### src/rtl/seg_pkg.sv
// Shared types and segment tables for the seven-segment display blocks.
// Segment codes are {g,f,e,d,c,b,a}, active-low, for common-anode parts.
package seg_pkg;

    localparam int NUM_DIGITS = 4;

    typedef enum logic {
        ST_BLANK,
        ST_DRIVE
    } scanState_t;

    localparam logic [6:0] SEG_OFF = 7'h7F;

    localparam logic [6:0] HEX_SEG [16] = '{
        7'b1000000, 7'b1111001, 7'b0100100, 7'b0110000,
        7'b0011001, 7'b0010010, 7'b0000010, 7'b1111000,
        7'b0000000, 7'b0010000, 7'b0001000, 7'b0000011,
        7'b1000110, 7'b0100001, 7'b0000110, 7'b0001110
    };

    // One full display image: what a single load captures.
    typedef struct packed {
        logic [4*NUM_DIGITS-1:0] data;
        logic [NUM_DIGITS-1:0]   dp;
        logic [NUM_DIGITS-1:0]   blank;
    } dispData_t;

endpackage

### src/rtl/hex_to_seg7.sv
// Combinational hex nibble to active-low seven-segment decoder.
module hex_to_seg7
    import seg_pkg::*;
(
    input  logic [3:0] nibble,
    output logic [6:0] seg_n
);

    assign seg_n = HEX_SEG[nibble];

endmodule

### src/rtl/seg_scan_ctrl.sv
// Four-digit multiplexed seven-segment scanner with per-slot blanking and
// frame-synchronous double buffering. Option: SEG_SCAN_LZ_SUPPRESS_EN.
module seg_scan_ctrl
    import seg_pkg::*;
#(
    parameter int TICK_DIV  = 104166,
    parameter int BLANK_CYC = 1000
)
(
    input  logic        inClk,
    input  logic        reset,
    input  logic [15:0] data_in,
    input  logic [3:0]  dp_in,
    input  logic [3:0]  blank_in,
    input  logic        load,
    output logic        pending,
    output logic        frame_done,
    output logic [3:0]  an_n,
    output logic [6:0]  seg_n,
    output logic        dp_n
);

    localparam int               CNT_W      = $clog2(TICK_DIV);
    localparam logic [CNT_W-1:0] CNT_LAST   = CNT_W'(TICK_DIV - 1);
    localparam logic [CNT_W-1:0] BLANK_LAST = CNT_W'(BLANK_CYC - 1);

    logic [CNT_W-1:0] cnt;
    logic [1:0]       dig;
    scanState_t       state;
    scanState_t       stateNext;
    logic             isWrap;
    logic             isBoundary;

    dispData_t        activeReg;
    dispData_t        shadowReg;
    dispData_t        loadData;

    logic [3:0]       nibble;
    logic [6:0]       segDec;
    logic [3:0]       lzSuppress;
    logic             digDark;
    logic [3:0]       anNext;
    logic [6:0]       segNext;
    logic             dpNext;

    assign isWrap     = (cnt == CNT_LAST);
    assign isBoundary = isWrap && (dig == 2'(NUM_DIGITS - 1));
    assign loadData   = {data_in, dp_in, blank_in};

    // NOTE: sequential state uses <= so every flop samples pre-edge values.
    always_ff @(posedge inClk or posedge reset) begin
        if (reset) begin
            cnt   <= '0;
            dig   <= '0;
            state <= ST_BLANK;
        end else begin
            cnt   <= isWrap ? '0 : cnt + 1'b1;
            state <= stateNext;
            if (isWrap)
                dig <= dig + 1'b1;
        end
    end

    // NOTE: the default assignment first keeps this block free of latches.
    always_comb begin
        stateNext = state;
        case (state)
            ST_BLANK: if (cnt == BLANK_LAST) stateNext = ST_DRIVE;
            ST_DRIVE: if (isWrap)            stateNext = ST_BLANK;
            default:                         stateNext = ST_BLANK;
        endcase
    end

    // NOTE: the display buffers are plain flops, not RAM, so they take the async clear.
    always_ff @(posedge inClk or posedge reset) begin
        if (reset) begin
            activeReg <= '0;
            shadowReg <= '0;
            pending   <= 1'b0;
        end else if (isBoundary) begin
            // A load landing on the boundary bypasses the shadow entirely.
            if (load)
                activeReg <= loadData;
            else if (pending)
                activeReg <= shadowReg;
            pending <= 1'b0;
        end else if (load) begin
            shadowReg <= loadData;
            pending   <= 1'b1;
        end
    end

    assign nibble = activeReg.data[{dig, 2'b00} +: 4];

    hex_to_seg7 u_dec (
        .nibble (nibble),
        .seg_n  (segDec)
    );

`ifdef SEG_SCAN_LZ_SUPPRESS_EN
    logic higherDark;

    // Walk from the top digit down; a zero stays dark only while everything above is dark too.
    always_comb begin
        higherDark = 1'b1;
        lzSuppress = '0;
        for (int n = NUM_DIGITS - 1; n >= 1; n--) begin
            lzSuppress[n] = higherDark && (activeReg.data[4*n +: 4] == 4'h0) && !activeReg.dp[n];
            higherDark    = higherDark && ((activeReg.data[4*n +: 4] == 4'h0) || activeReg.blank[n]);
        end
    end
`else
    assign lzSuppress = '0;
`endif

    assign digDark = activeReg.blank[dig] | lzSuppress[dig];

    always_comb begin
        anNext  = 4'hF;
        segNext = SEG_OFF;
        dpNext  = 1'b1;
        if (state == ST_DRIVE && !digDark) begin
            anNext[dig] = 1'b0;
            segNext     = segDec;
            dpNext      = ~activeReg.dp[dig];
        end
    end

    always_ff @(posedge inClk or posedge reset) begin
        if (reset) begin
            an_n       <= 4'hF;
            seg_n      <= SEG_OFF;
            dp_n       <= 1'b1;
            frame_done <= 1'b0;
        end else begin
            an_n       <= anNext;
            seg_n      <= segNext;
            dp_n       <= dpNext;
            frame_done <= isBoundary;
        end
    end

endmodule

### config.mk
export PLATFORM = asap7
export DESIGN_NAME = seg_scan_ctrl
export DESIGN_NICKNAME = d
export VERILOG_FILES = /design/src/rtl/seg_pkg.sv /design/src/rtl/hex_to_seg7.sv /design/src/rtl/seg_scan_ctrl.sv
export SDC_FILE = /design/constraint.sdc
export NUM_CORES = 1
export LEC_CHECK = 0
export BUFFER_PORTS_ARGS = -buffer_cell BUFx2_ASAP7_75t_R
export CAP_MARGIN = 20
export CORE_MARGIN = 1.2
export CORE_UTILIZATION = 25
export CORNER = TC
export DETAILED_ROUTE_END_ITERATION = 10
export PLACE_DENSITY = 0.38
export SYNTH_ARGS = -nofsm -noshare
export SYNTH_HDL_FRONTEND = slang
export SYNTH_SLANG_ARGS = --single-unit
export TNS_END_PERCENT = 5
### constraint.sdc
# times in ps, capacitances in fF
create_clock -name inClk -period 370 [get_ports inClk]
set_clock_uncertainty 5 [all_clocks]
set_input_delay 18.5 -clock inClk [delete_from_list [all_inputs] [get_ports inClk]]
set_output_delay 18.5 -clock inClk [all_outputs]
set_load 5 [all_outputs]
==> summary.txt, run 1 <==
Async SR Flop Fraction: 1.00
Cells after Synth: 438
MaxCap Viol Count: 0
CP top delay family: simple AND/OR/NAND/NOR gates
sum of negative setup slack: 0 ps
Non-Filler Cell Area, Final: 79.6 µm²
WL/cell: 1.79 µm
flip-flop and latch area: 31.1 µm²
Post-CTS Resized: 0
Worst IR Drop VDD: 1.25 mV
Die Outline Area: 341 µm²
total global routing track utilization: 0.0493
arrival time worst endpoint: 405 ps
effective utilization at floorplan: 0.258
Clock Sinks: 82
number of top-level pins: 41
CP Depth: 6
area of the multi-input gates: 28.2 µm²
via count of the routed design: 4,466
synth top area cells: DFFASRHQNx1 (48%), OA21x2 (12%), NAND2x1 (8.1%)
clock tree from TritonCTS: built
worst slew pin tran: 163 ps
number of inserted diodes: 0
deepest level of the CTS H-tree: 3
Routability Congestion: 0.536
first-pass GRT wire length: 2170 µm
vias in the first global route: 4,243
Hold Worst Slack: 4.88 ps
Antenna Nets Post-Route: 0
area grow syn2layout: 23.4%
post-synthesis sequential area ratio: 0.482
area inside the core boundary: 250 µm²
Min-Delay Path Class: input port to flop
standard cell with the maximum stage delay on the critical path: DFFASRHQNx1
unrepaired setup endpoints after global routing: no
post-synthesis cell type count: 32
Horiz. Die Dim: 18.5 µm
Commonest cells post-synth: DFFASRHQNx1 (82), OA21x2 (74), NAND2x1 (60), INVx1 (56), AO21x1 (31)
depth of the worst register-to-register path: 6
Yosys warning count: 1
cts bufs inserted: 9
most frequent cell after synthesis: DFFASRHQNx1
worst-case setup slack after placement: 28.3 ps
number of nets at the end of the flow: 656
half-perimeter wire length after placement: 901 µm
element type at the critical path end: flop
Max Clk Rate: 2.79 GHz
adder and majority cell fraction of the synthesized area: 0.00203
Tmin final: 359 ps
Worst slew margin: 0.490
total number of placement rows: 58
worst path setup slack after routing: 11.1 ps
critical path buffer and inverter count: 1
post-route fraction of the period consumed by the critical path: 0.970
predominant post-synthesis flop cell: DFFASRHQNx1
compound-gate portion of the synthesized area: 0.236
Setup Viol. Count Final: 0
netlist area before placement: 64.5 µm²
final hold vios: 0
sum of routed wire length over all layers: 1340 µm
required time of the critical path: 416 ps
dominant combinational cell family by area after synthesis: compound AO/OA/AOI/OAI gates
Placed Instance Area: 72.9 µm²
Worst-Skew Late Latency: 65 ps
maximum fanout along the worst path: 24
cell count of the worst hold path: 4
pwr dens: 5870 nW/µm²
1st-iter DRT viols: 123
CTS clk-pin slew, worst paths: 26 ps
root buffer selected by CTS: BUFx4
Cell Chain, Critical Path: OR2x2 -> OR5x1 -> OR4x1 -> NAND2x2 -> OA21x2 -> BUFx2
leakage power figure: 0.0572 µW
launching element type of the critical path: flop
register bit count reported by yosys: 82
syn avg cell area: 0.147 µm²
core utilization of the finished layout: 0.318
fillers: 1,229
cell taking the most area after synthesis: DFFASRHQNx1
Setup Crit Path Kind: flop to flop
maximum number of pins on one net before global-route repair: 49
xor and xnor area share after synthesis: 0.0224
GRT Residual Overflow: 0
Via density: 5.96
count of input and output buffers: 40
fraction of final layout cells with drive strength greater than 1: 0.430
clock buffer depth: 2
simple logic cell fraction of the synthesized area: 0.177
max-slew violation total from the final report: 0
number of detailed-routing iterations run before antenna repair: 3
Largest stage delay, worst path: 84 ps
number of remaining DRC errors: 0
result of the run: completed
vertical die dimension: 18.5 µm
share of the synthesized area in the top cell type: 0.482
==> layout by cell type (no fill, tap or decap), types with 4 or more instances in the layout <==
master       count
OR3x1           15
AND3x1           8
NAND2x1         60
BUFx3            9
OR2x2           11
BUFx4            9
AO221x1          5
TIEHIx1         82
AND2x2          17
AO21x1          31
OA21x2          74
AO211x2          7
BUFx2          112
XOR2x2           6
OR5x1            4
OAI21x1          6
OA211x2          9
NOR2x1           4
DFFASRHQNx1     82
INVx1           54
==> layout make-up <==
class / count / area share
Sequential cell: 82 / 0.390
Multi-Input combinational cell: 274 / 0.354
Timing Repair Buffer: 123 / 0.117
Tie cell: 82 / 0.0451
Tap cell: 116 / 0.0425
Inverter: 57 / 0.0321
Clock buffer: 11 / 0.0147
Clock inverter: 4 / 0.00421
==> final timing paths <==
check | start | end | slack [ps]
setup / recovery | cnt[0] | shadowReg[18] | 11
hold / removal | dp_in[3] | shadowReg[7] | 5
setup reg to reg | cnt[0] | shadowReg[18] | 11
hold reg to reg | cnt[0] | cnt[0] | 58
max in group asynchronous | reset | shadowReg[9] | 251
min in group asynchronous | reset | cnt[16] | 11
==> layer usage <==
metal,up-vias,routed length (µm),GRT usage
M7,-,0,0
M6,0,0,0
M5,0,35,0.0152
M4,28,65,0.0121
M3,167,595,0.0890
M2,2516,647,0.126
M1,1755,-,-
==> through the flow <==
step / std cells / power (µW)
after floorplan: 519 / 292
after global placement: 663 / 303
after detailed placement: 663 / 304
after CTS: 737 / 471
after global routing: 749 / 488
final: 749 / 468
==> kinds of logic after synthesis <==
group	count (synthesis)
buffers and inverters	81
other	1
DFF	82
and+or+nand+nor	127
xor gates and xnor gates	9
AOI/OAI and AO/OA	137
adders and majority gates	1
==> timing repair <==
item	in CTS	in global routing
hold buffers	59	12
setup buffers	0	0
hold endpoints to repair	73	12
==> flip-flops by register name (all words and copies together), names as in the netlist <==
name and cells:
shadowReg 24, state 1, cnt 17, seg_n 7, dp_n 1, frame_done 1
activeReg 24, an_n 4, dig 2, pending 1
==> power by group <==
part / internal, µW / switching [µW] / total (µW)
clock: 60.8 / 96.6 / 157
sequential: 216 / 8.33 / 224
combinational: 46.4 / 39.5 / 85.9
total: 323 / 144 / 468
==> worst register-to-register path, stage delays in order, from the launching register on <==
cell,delay (ps)
DFFASRHQNx1,84
OR2x2,36
OR5x1,51
OR4x1,52
NAND2x2,54
OA21x2,45
BUFx2,18
No activity file was read; power rests on OpenSTA's default activity.
==> run 2, diff against run 1 <==
Settings changed: SYNTH_HIERARCHICAL from default to 1, SYNTH_MINIMUM_KEEP_SIZE from default to 0.
==> summary.txt, run 2 <==
result of the run: completed (unchanged)
Die Outline Area: 336 µm² (was 341 µm²)
leakage power figure: 0.0570 µW (was 0.0572 µW)
Clock Sinks: 82 (unchanged)
share of the synthesized area in the top cell type: 0.491 (was 0.482)
area of the multi-input gates: 26.5 µm² (was 28.2 µm²)
reg-to-reg critical path endpoint: seg_n[0] (was shadowReg[18])
Placed Instance Area: 72.3 µm² (was 72.9 µm²)
sum of negative setup slack: 0 ps (unchanged)
Horiz. Die Dim: 18.3 µm (was 18.5 µm)
worst reg2reg path startpoint: dig[0] (was cnt[0])
GRT Residual Overflow: 0 (unchanged)
register bit count reported by yosys: 82 (unchanged)
cell count of the worst hold path: 5 (was 4)
depth of the worst register-to-register path: 9 (was 6)
Max Clk Rate: 2.88 GHz (was 2.79 GHz)
predominant post-synthesis flop cell: DFFASRHQNx1 (unchanged)
worst slew pin tran: 226 ps (was 163 ps)
Non-Filler Cell Area, Final: 79.4 µm² (was 79.6 µm²)
cell taking the most area after synthesis: DFFASRHQNx1 (unchanged)
1st-iter DRT viols: 78 (was 123)
half-perimeter wire length after placement: 939 µm (was 901 µm)
number of hold-repair buffers added at the cts stage: 68 (was 59)
most frequent cell after synthesis: DFFASRHQNx1 (unchanged)
number of top-level pins: 41 (unchanged)
fillers: 1,226 (was 1,229)
number of inserted diodes: 0 (unchanged)
Setup Buffers After CTS: 0 (unchanged)
max-slew violation total from the final report: 0 (unchanged)
first-pass GRT wire length: 2240 µm (was 2170 µm)
Post-CTS Resized: 0 (unchanged)
Worst slew margin: 0.294 (was 0.490)
MaxCap Viol Count: 0 (unchanged)
effective utilization at floorplan: 0.255 (was 0.258)
sum of routed wire length over all layers: 1420 µm (was 1340 µm)
WL/cell: 1.92 µm (was 1.79 µm)
post-synthesis cell type count: 35 (was 32)
total global routing track utilization: 0.0520 (was 0.0493)
Min-Delay Path Class: input port to flop (unchanged)
deepest level of the CTS H-tree: 3 (unchanged)
clock buffer depth: 2 (unchanged)
Cells after Synth: 425 (was 438)
maximum number of pins on one net before global-route repair: 44 (was 49)
area inside the core boundary: 249 µm² (was 250 µm²)
Largest regs: activeReg (24), shadowReg (24), cnt (17) (unchanged)
maximum fanout along the worst path: 25 (was 24)
number of remaining DRC errors: 0 (unchanged)
Worst-Skew Late Latency: 66 ps (was 65 ps)
total number of placement rows: 58 (unchanged)
Via density: 6.18 (was 5.96)
final hold vios: 0 (unchanged)
WHS Endpoint: shadowReg[7] (unchanged)
required time of the critical path: 424 ps (was 416 ps)
flip-flop and latch area: 31.1 µm² (unchanged)
post-route non-filler standard cell count: 739 (was 749)
total placed cells including tap cells: 647 (was 663)
pwr dens: 5110 nW/µm² (was 5870 nW/µm²)
unrepaired setup endpoints after global routing: no (unchanged)
clock tree from TritonCTS: built (unchanged)
vias in the first global route: 4,329 (was 4,243)
cts bufs inserted: 9 (unchanged)
Tmin final: 348 ps (was 359 ps)
Routability Congestion: 0.532 (was 0.536)
Yosys warning count: 33 (was 1)
Setup Viol. Count Final: 0 (unchanged)
element type at the critical path end: flop (unchanged)
Setup Crit Path Kind: flop to flop (unchanged)
arrival time worst endpoint: 402 ps (was 405 ps)
area grow syn2layout: 25.3% (was 23.4%)
vertical die dimension: 18.3 µm (was 18.5 µm)
Reg2Reg Setup Slack: 22 ps (was 11 ps)
launching element type of the critical path: flop (unchanged)
CTS clk-pin slew, worst paths: 28 ps (was 26 ps)
Commonest cells post-synth: DFFASRHQNx1 (82), INVx1 (74), AO22x1 (39), NOR2x1 (36), AOI22x1 (23) (was DFFASRHQNx1 (82), OA21x2 (74), NAND2x1 (60), INVx1 (56), AO21x1 (31))
count of input and output buffers: 40 (unchanged)
fraction of final layout cells with drive strength greater than 1: 0.331 (was 0.430)
Hold Path Origin: dp_in[3] (unchanged)
post-route fraction of the period consumed by the critical path: 0.940 (was 0.970)
number of nets at the end of the flow: 646 (was 656)
synth top area cells: DFFASRHQNx1 (49%), AO22x1 (8.1%), AOI22x1 (5.3%) (was DFFASRHQNx1 (48%), OA21x2 (12%), NAND2x1 (8.1%))
Worst IR Drop VDD: 1.71 mV (was 1.25 mV)
Async SR Flop Fraction: 1.00 (unchanged)
via count of the routed design: 4,565 (was 4,466)
most frequent cells in the layout: BUFx2 (118), DFFASRHQNx1 (82), TIEHIx1 (82) (was BUFx2 (112), DFFASRHQNx1 (82), TIEHIx1 (82))
Antenna Nets Post-Route: 0 (unchanged)
netlist area before placement: 63.4 µm² (was 64.5 µm²)
number of detailed-routing iterations run before antenna repair: 2 (was 3)
commonest non-fill, non-tap cell in the layout: BUFx2 (unchanged)
syn avg cell area: 0.149 µm² (was 0.147 µm²)
post-synthesis sequential area ratio: 0.491 (was 0.482)
root buffer selected by CTS: BUFx4 (unchanged)
overall power: 406 µW (was 468 µW)
==> run 2: logic make-up after synthesis <==
kind of cell	share of synthesized area
and+or+nand+nor	0.175
other	0.000690
adders and majority gates	0.00230
AOI/OAI and AO/OA	0.216
DFF	0.491
buffers and inverters	0.0898
xor gates and xnor gates	0.0253
==> run 2: through the flow <==
stage	worst slack [ps]	hold WS, ps	util
finish	22.2	3.67	0.319
global route	9.70	0.542	0.319
CTS	23.5	0.113	0.317
detailed placement	30.3	42.8	0.291
global placement	33.3	42.5	0.291
floorplan	14.3	23.0	-
==> run 2: final cells by class <==
type / instances / area share
multi-input cells: 238 / 0.334
repair buffers: 129 / 0.124
clock buffers: 11 / 0.0147
clock inverters: 4 / 0.00422
flip-flops and latches: 82 / 0.391
well taps: 116 / 0.0426
tie cells: 82 / 0.0452
inverters: 77 / 0.0441
==> run 2: worst max path at each step <==
stage          startpoint       end  slack (ps)  cells past startpoint
4_1_cts            dig[0]  seg_n[0]          23                      8
3_3_place_gp       dig[0]  seg_n[0]          33                      8
3_5_place_dp       dig[0]  seg_n[0]          30                      8
6_report           dig[0]  seg_n[0]          22                      9
2_1_floorplan       reset   an_n[0]          14                      1
5_1_grt            dig[0]  seg_n[0]          10                      9
==> run 2: power by group <==
part | leakage, µW | internal, µW | switching, µW | total (µW)
clock network | 0.00176 | 60.7 | 95.5 | 156
logic | 0.0415 | 25.9 | 31.3 | 57.2
registers | 0.0137 | 187 | 5.06 | 192
==> run 2: critical path, cell delays in order, from the launching register on <==
cell and delay, ps:
DFFASRHQNx1 80, BUFx6f 38, NAND2x1 15, OA211x2 28, AO21x1 51, INVx5 16, AND2x4 24, AO32x1 31
AO21x2 25, OR2x2 22
==> run 2: layer usage <==
layer  vias to the layer above  GRT usage  wire length [µm]
M5                           0     0.0162                33
M2                        2622      0.124               634
M3                         170      0.101               673
M4                          30     0.0129                75
M7                           -          0                 0
M1                        1743          -                 -
M6                           0          0                 0
==> run 3, diff against run 2 <==
Settings changed: MAX_ROUTING_LAYER from default to M5.
==> summary.txt, run 3 (synthesized netlist as in run 2, its figures left out) <==
launching element type of the critical path: flop (unchanged)
total number of placement rows: 58 (unchanged)
Hold Path Origin: data_in[11] (was dp_in[3])
post-route non-filler standard cell count: 736 (was 739)
Horiz. Die Dim: 18.3 µm (unchanged)
deepest level of the CTS H-tree: 3 (unchanged)
clock tree from TritonCTS: built (unchanged)
MaxCap Viol Count: 0 (unchanged)
worst reg2reg path startpoint: dig[0] (unchanged)
cts bufs inserted: 9 (unchanged)
effective utilization at floorplan: 0.255 (unchanged)
1st-iter DRT viols: 61 (was 78)
fraction of final layout cells with drive strength greater than 1: 0.327 (was 0.331)
worst-case setup slack after placement: 28.6 ps (was 30.3 ps)
Die Outline Area: 336 µm² (unchanged)
sum of routed wire length over all layers: 1400 µm (was 1420 µm)
arrival time worst endpoint: 403 ps (was 402 ps)
worst slew pin tran: 223 ps (was 226 ps)
vertical die dimension: 18.3 µm (unchanged)
result of the run: completed (unchanged)
detailed-routing wirelength on M2: 649 µm (was 634 µm)
leakage power figure: 0.0566 µW (was 0.0570 µW)
reg-to-reg critical path endpoint: seg_n[0] (unchanged)
most frequent cells in the layout: BUFx2 (116), DFFASRHQNx1 (82), TIEHIx1 (82) (was BUFx2 (118), DFFASRHQNx1 (82), TIEHIx1 (82))
Max Clk Rate: 2.86 GHz (was 2.88 GHz)
Clock Sinks: 82 (unchanged)
total global routing track utilization: 0.0674 (was 0.0520)
Worst slew margin: 0.304 (was 0.294)
root buffer selected by CTS: BUFx4 (unchanged)
Routability Congestion: 0.569 (was 0.532)
Setup Viol. Count Final: 0 (unchanged)
Tmin final: 350 ps (was 348 ps)
required time of the critical path: 424 ps (about the same)
max-slew violation total from the final report: 0 (unchanged)
first-pass GRT wire length: 2240 µm (about the same)
pwr dens: 5040 nW/µm² (was 5110 nW/µm²)
Setup Crit Path Kind: flop to flop (unchanged)
Antenna Nets Post-Route: 0 (unchanged)
post-route fraction of the period consumed by the critical path: 0.945 (was 0.940)
Placed Instance Area: 72.3 µm² (unchanged)
total length of routed M4 wires: 53 µm (was 75 µm)
number of remaining DRC errors: 0 (unchanged)
Worst-Skew Late Latency: 66 ps (about the same)
area grow syn2layout: 24.9% (was 25.3%)
number of inserted diodes: 0 (unchanged)
Largest regs: activeReg (24), shadowReg (24), cnt (17) (unchanged)
total placed cells including tap cells: 647 (unchanged)
number of nets at the end of the flow: 643 (was 646)
Detail Route M3 WL: 658 µm (was 673 µm)
via count of the routed design: 4,469 (was 4,565)
commonest non-fill, non-tap cell in the layout: BUFx2 (unchanged)
CTS clk-pin slew, worst paths: 27 ps (was 28 ps)
maximum fanout along the worst path: 25 (unchanged)
maximum number of pins on one net before global-route repair: 44 (unchanged)
sum of negative setup slack: 0 ps (unchanged)
vias in the first global route: 4,275 (was 4,329)
half-perimeter wire length after placement: 939 µm (about the same)
Min-Delay Path Class: input port to flop (unchanged)
Via density: 6.07 (was 6.18)
Reg2Reg Setup Slack: 20 ps (was 22 ps)
count of input and output buffers: 40 (unchanged)
unrepaired setup endpoints after global routing: no (unchanged)
clock buffer depth: 2 (unchanged)
WHS Endpoint: shadowReg[19] (was shadowReg[7])
depth of the worst register-to-register path: 9 (unchanged)
Post-CTS Resized: 0 (unchanged)
number of detailed-routing iterations run before antenna repair: 3 (was 2)
area inside the core boundary: 249 µm² (unchanged)
element type at the critical path end: flop (unchanged)
WL/cell: 1.90 µm (was 1.92 µm)
worst path setup slack after routing: 20.5 ps (was 22.2 ps)
Non-Filler Cell Area, Final: 79.1 µm² (was 79.4 µm²)
cell count of the worst hold path: 5 (unchanged)
final hold vios: 0 (unchanged)
number of top-level pins: 41 (unchanged)
GRT Residual Overflow: 0 (unchanged)
Worst IR Drop VDD: 1.44 mV (was 1.71 mV)
## run 3: changes by cell type in the layout (fill, tap and decap cells not counted)
cell / before / now
INVx5: 2 / 3
BUFx2: 118 / 116
INVx4: 2 / 1
BUFx8: 1 / 0
## run 3: worst max-delay path: stages (launching register included)
cell         delay (ps)
DFFASRHQNx1          80
BUFx6f               38
NAND2x1              15
OA211x2              28
AO21x1               51
INVx5                16
AND2x4               24
AO32x1               32
AO21x2               25
OR2x2                22
## run 3: through the flow
| step | total power, µW | hold WS, ps | utilization |
|---|---|---|---|
| 3_5_place_dp | 242 | 42.8 | 0.291 |
| 3_3_place_gp | 242 | 42.5 | 0.291 |
| 4_1_cts | 403 | 0.00488 | 0.317 |
| 5_1_grt | 417 | 0.0553 | 0.318 |
| 2_1_floorplan | 231 | 23.0 | - |
| 6_report | 399 | 3.58 | 0.318 |
## run 3: what timing repair did
item | in CTS | in global routing
endpoints found under the hold margin | 65 | 6
hold buffers | 69 | 5
setup buffers | 0 | 0
## run 3: worst max-delay path by stage
stage / startpoint / endpoint / slack [ps] / cells past startpoint
6_report: dig[0] / seg_n[0] / 20 / 9
5_1_grt: dig[0] / seg_n[0] / 11 / 9
3_5_place_dp: dig[0] / seg_n[0] / 29 / 8
3_3_place_gp: dig[0] / seg_n[0] / 33 / 8
4_1_cts: dig[0] / seg_n[0] / 22 / 8
2_1_floorplan: reset / an_n[0] / 14 / 1
## run 3: area by class of cell
type | count | area (µm²)
Fill cell | 1204 | 170
Sequential cell | 82 | 31.1
Multi-Input combinational cell | 238 | 26.5
Timing Repair Buffer | 126 | 9.59
Tie cell | 82 | 3.59
Inverter | 77 | 3.50
Tap cell | 116 | 3.38
Clock buffer | 11 | 1.06
Clock inverter | 4 | 0.350
## run 3: power by group
part           leakage (µW)  switching [µW]  internal, µW
registers            0.0137            5.04           187
logic                0.0413            31.0          25.5
clock network       0.00162            95.4          54.8
## run 3: per-layer routing
layer	share of wire	vias up	track usage
M3	0.47	130	0.0994
M6	0	0	-
M1	-	1737	-
M5	0.024	0	0.0159
M2	0.47	2574	0.127
M7	0	-	-
M4	0.038	28	0.0111
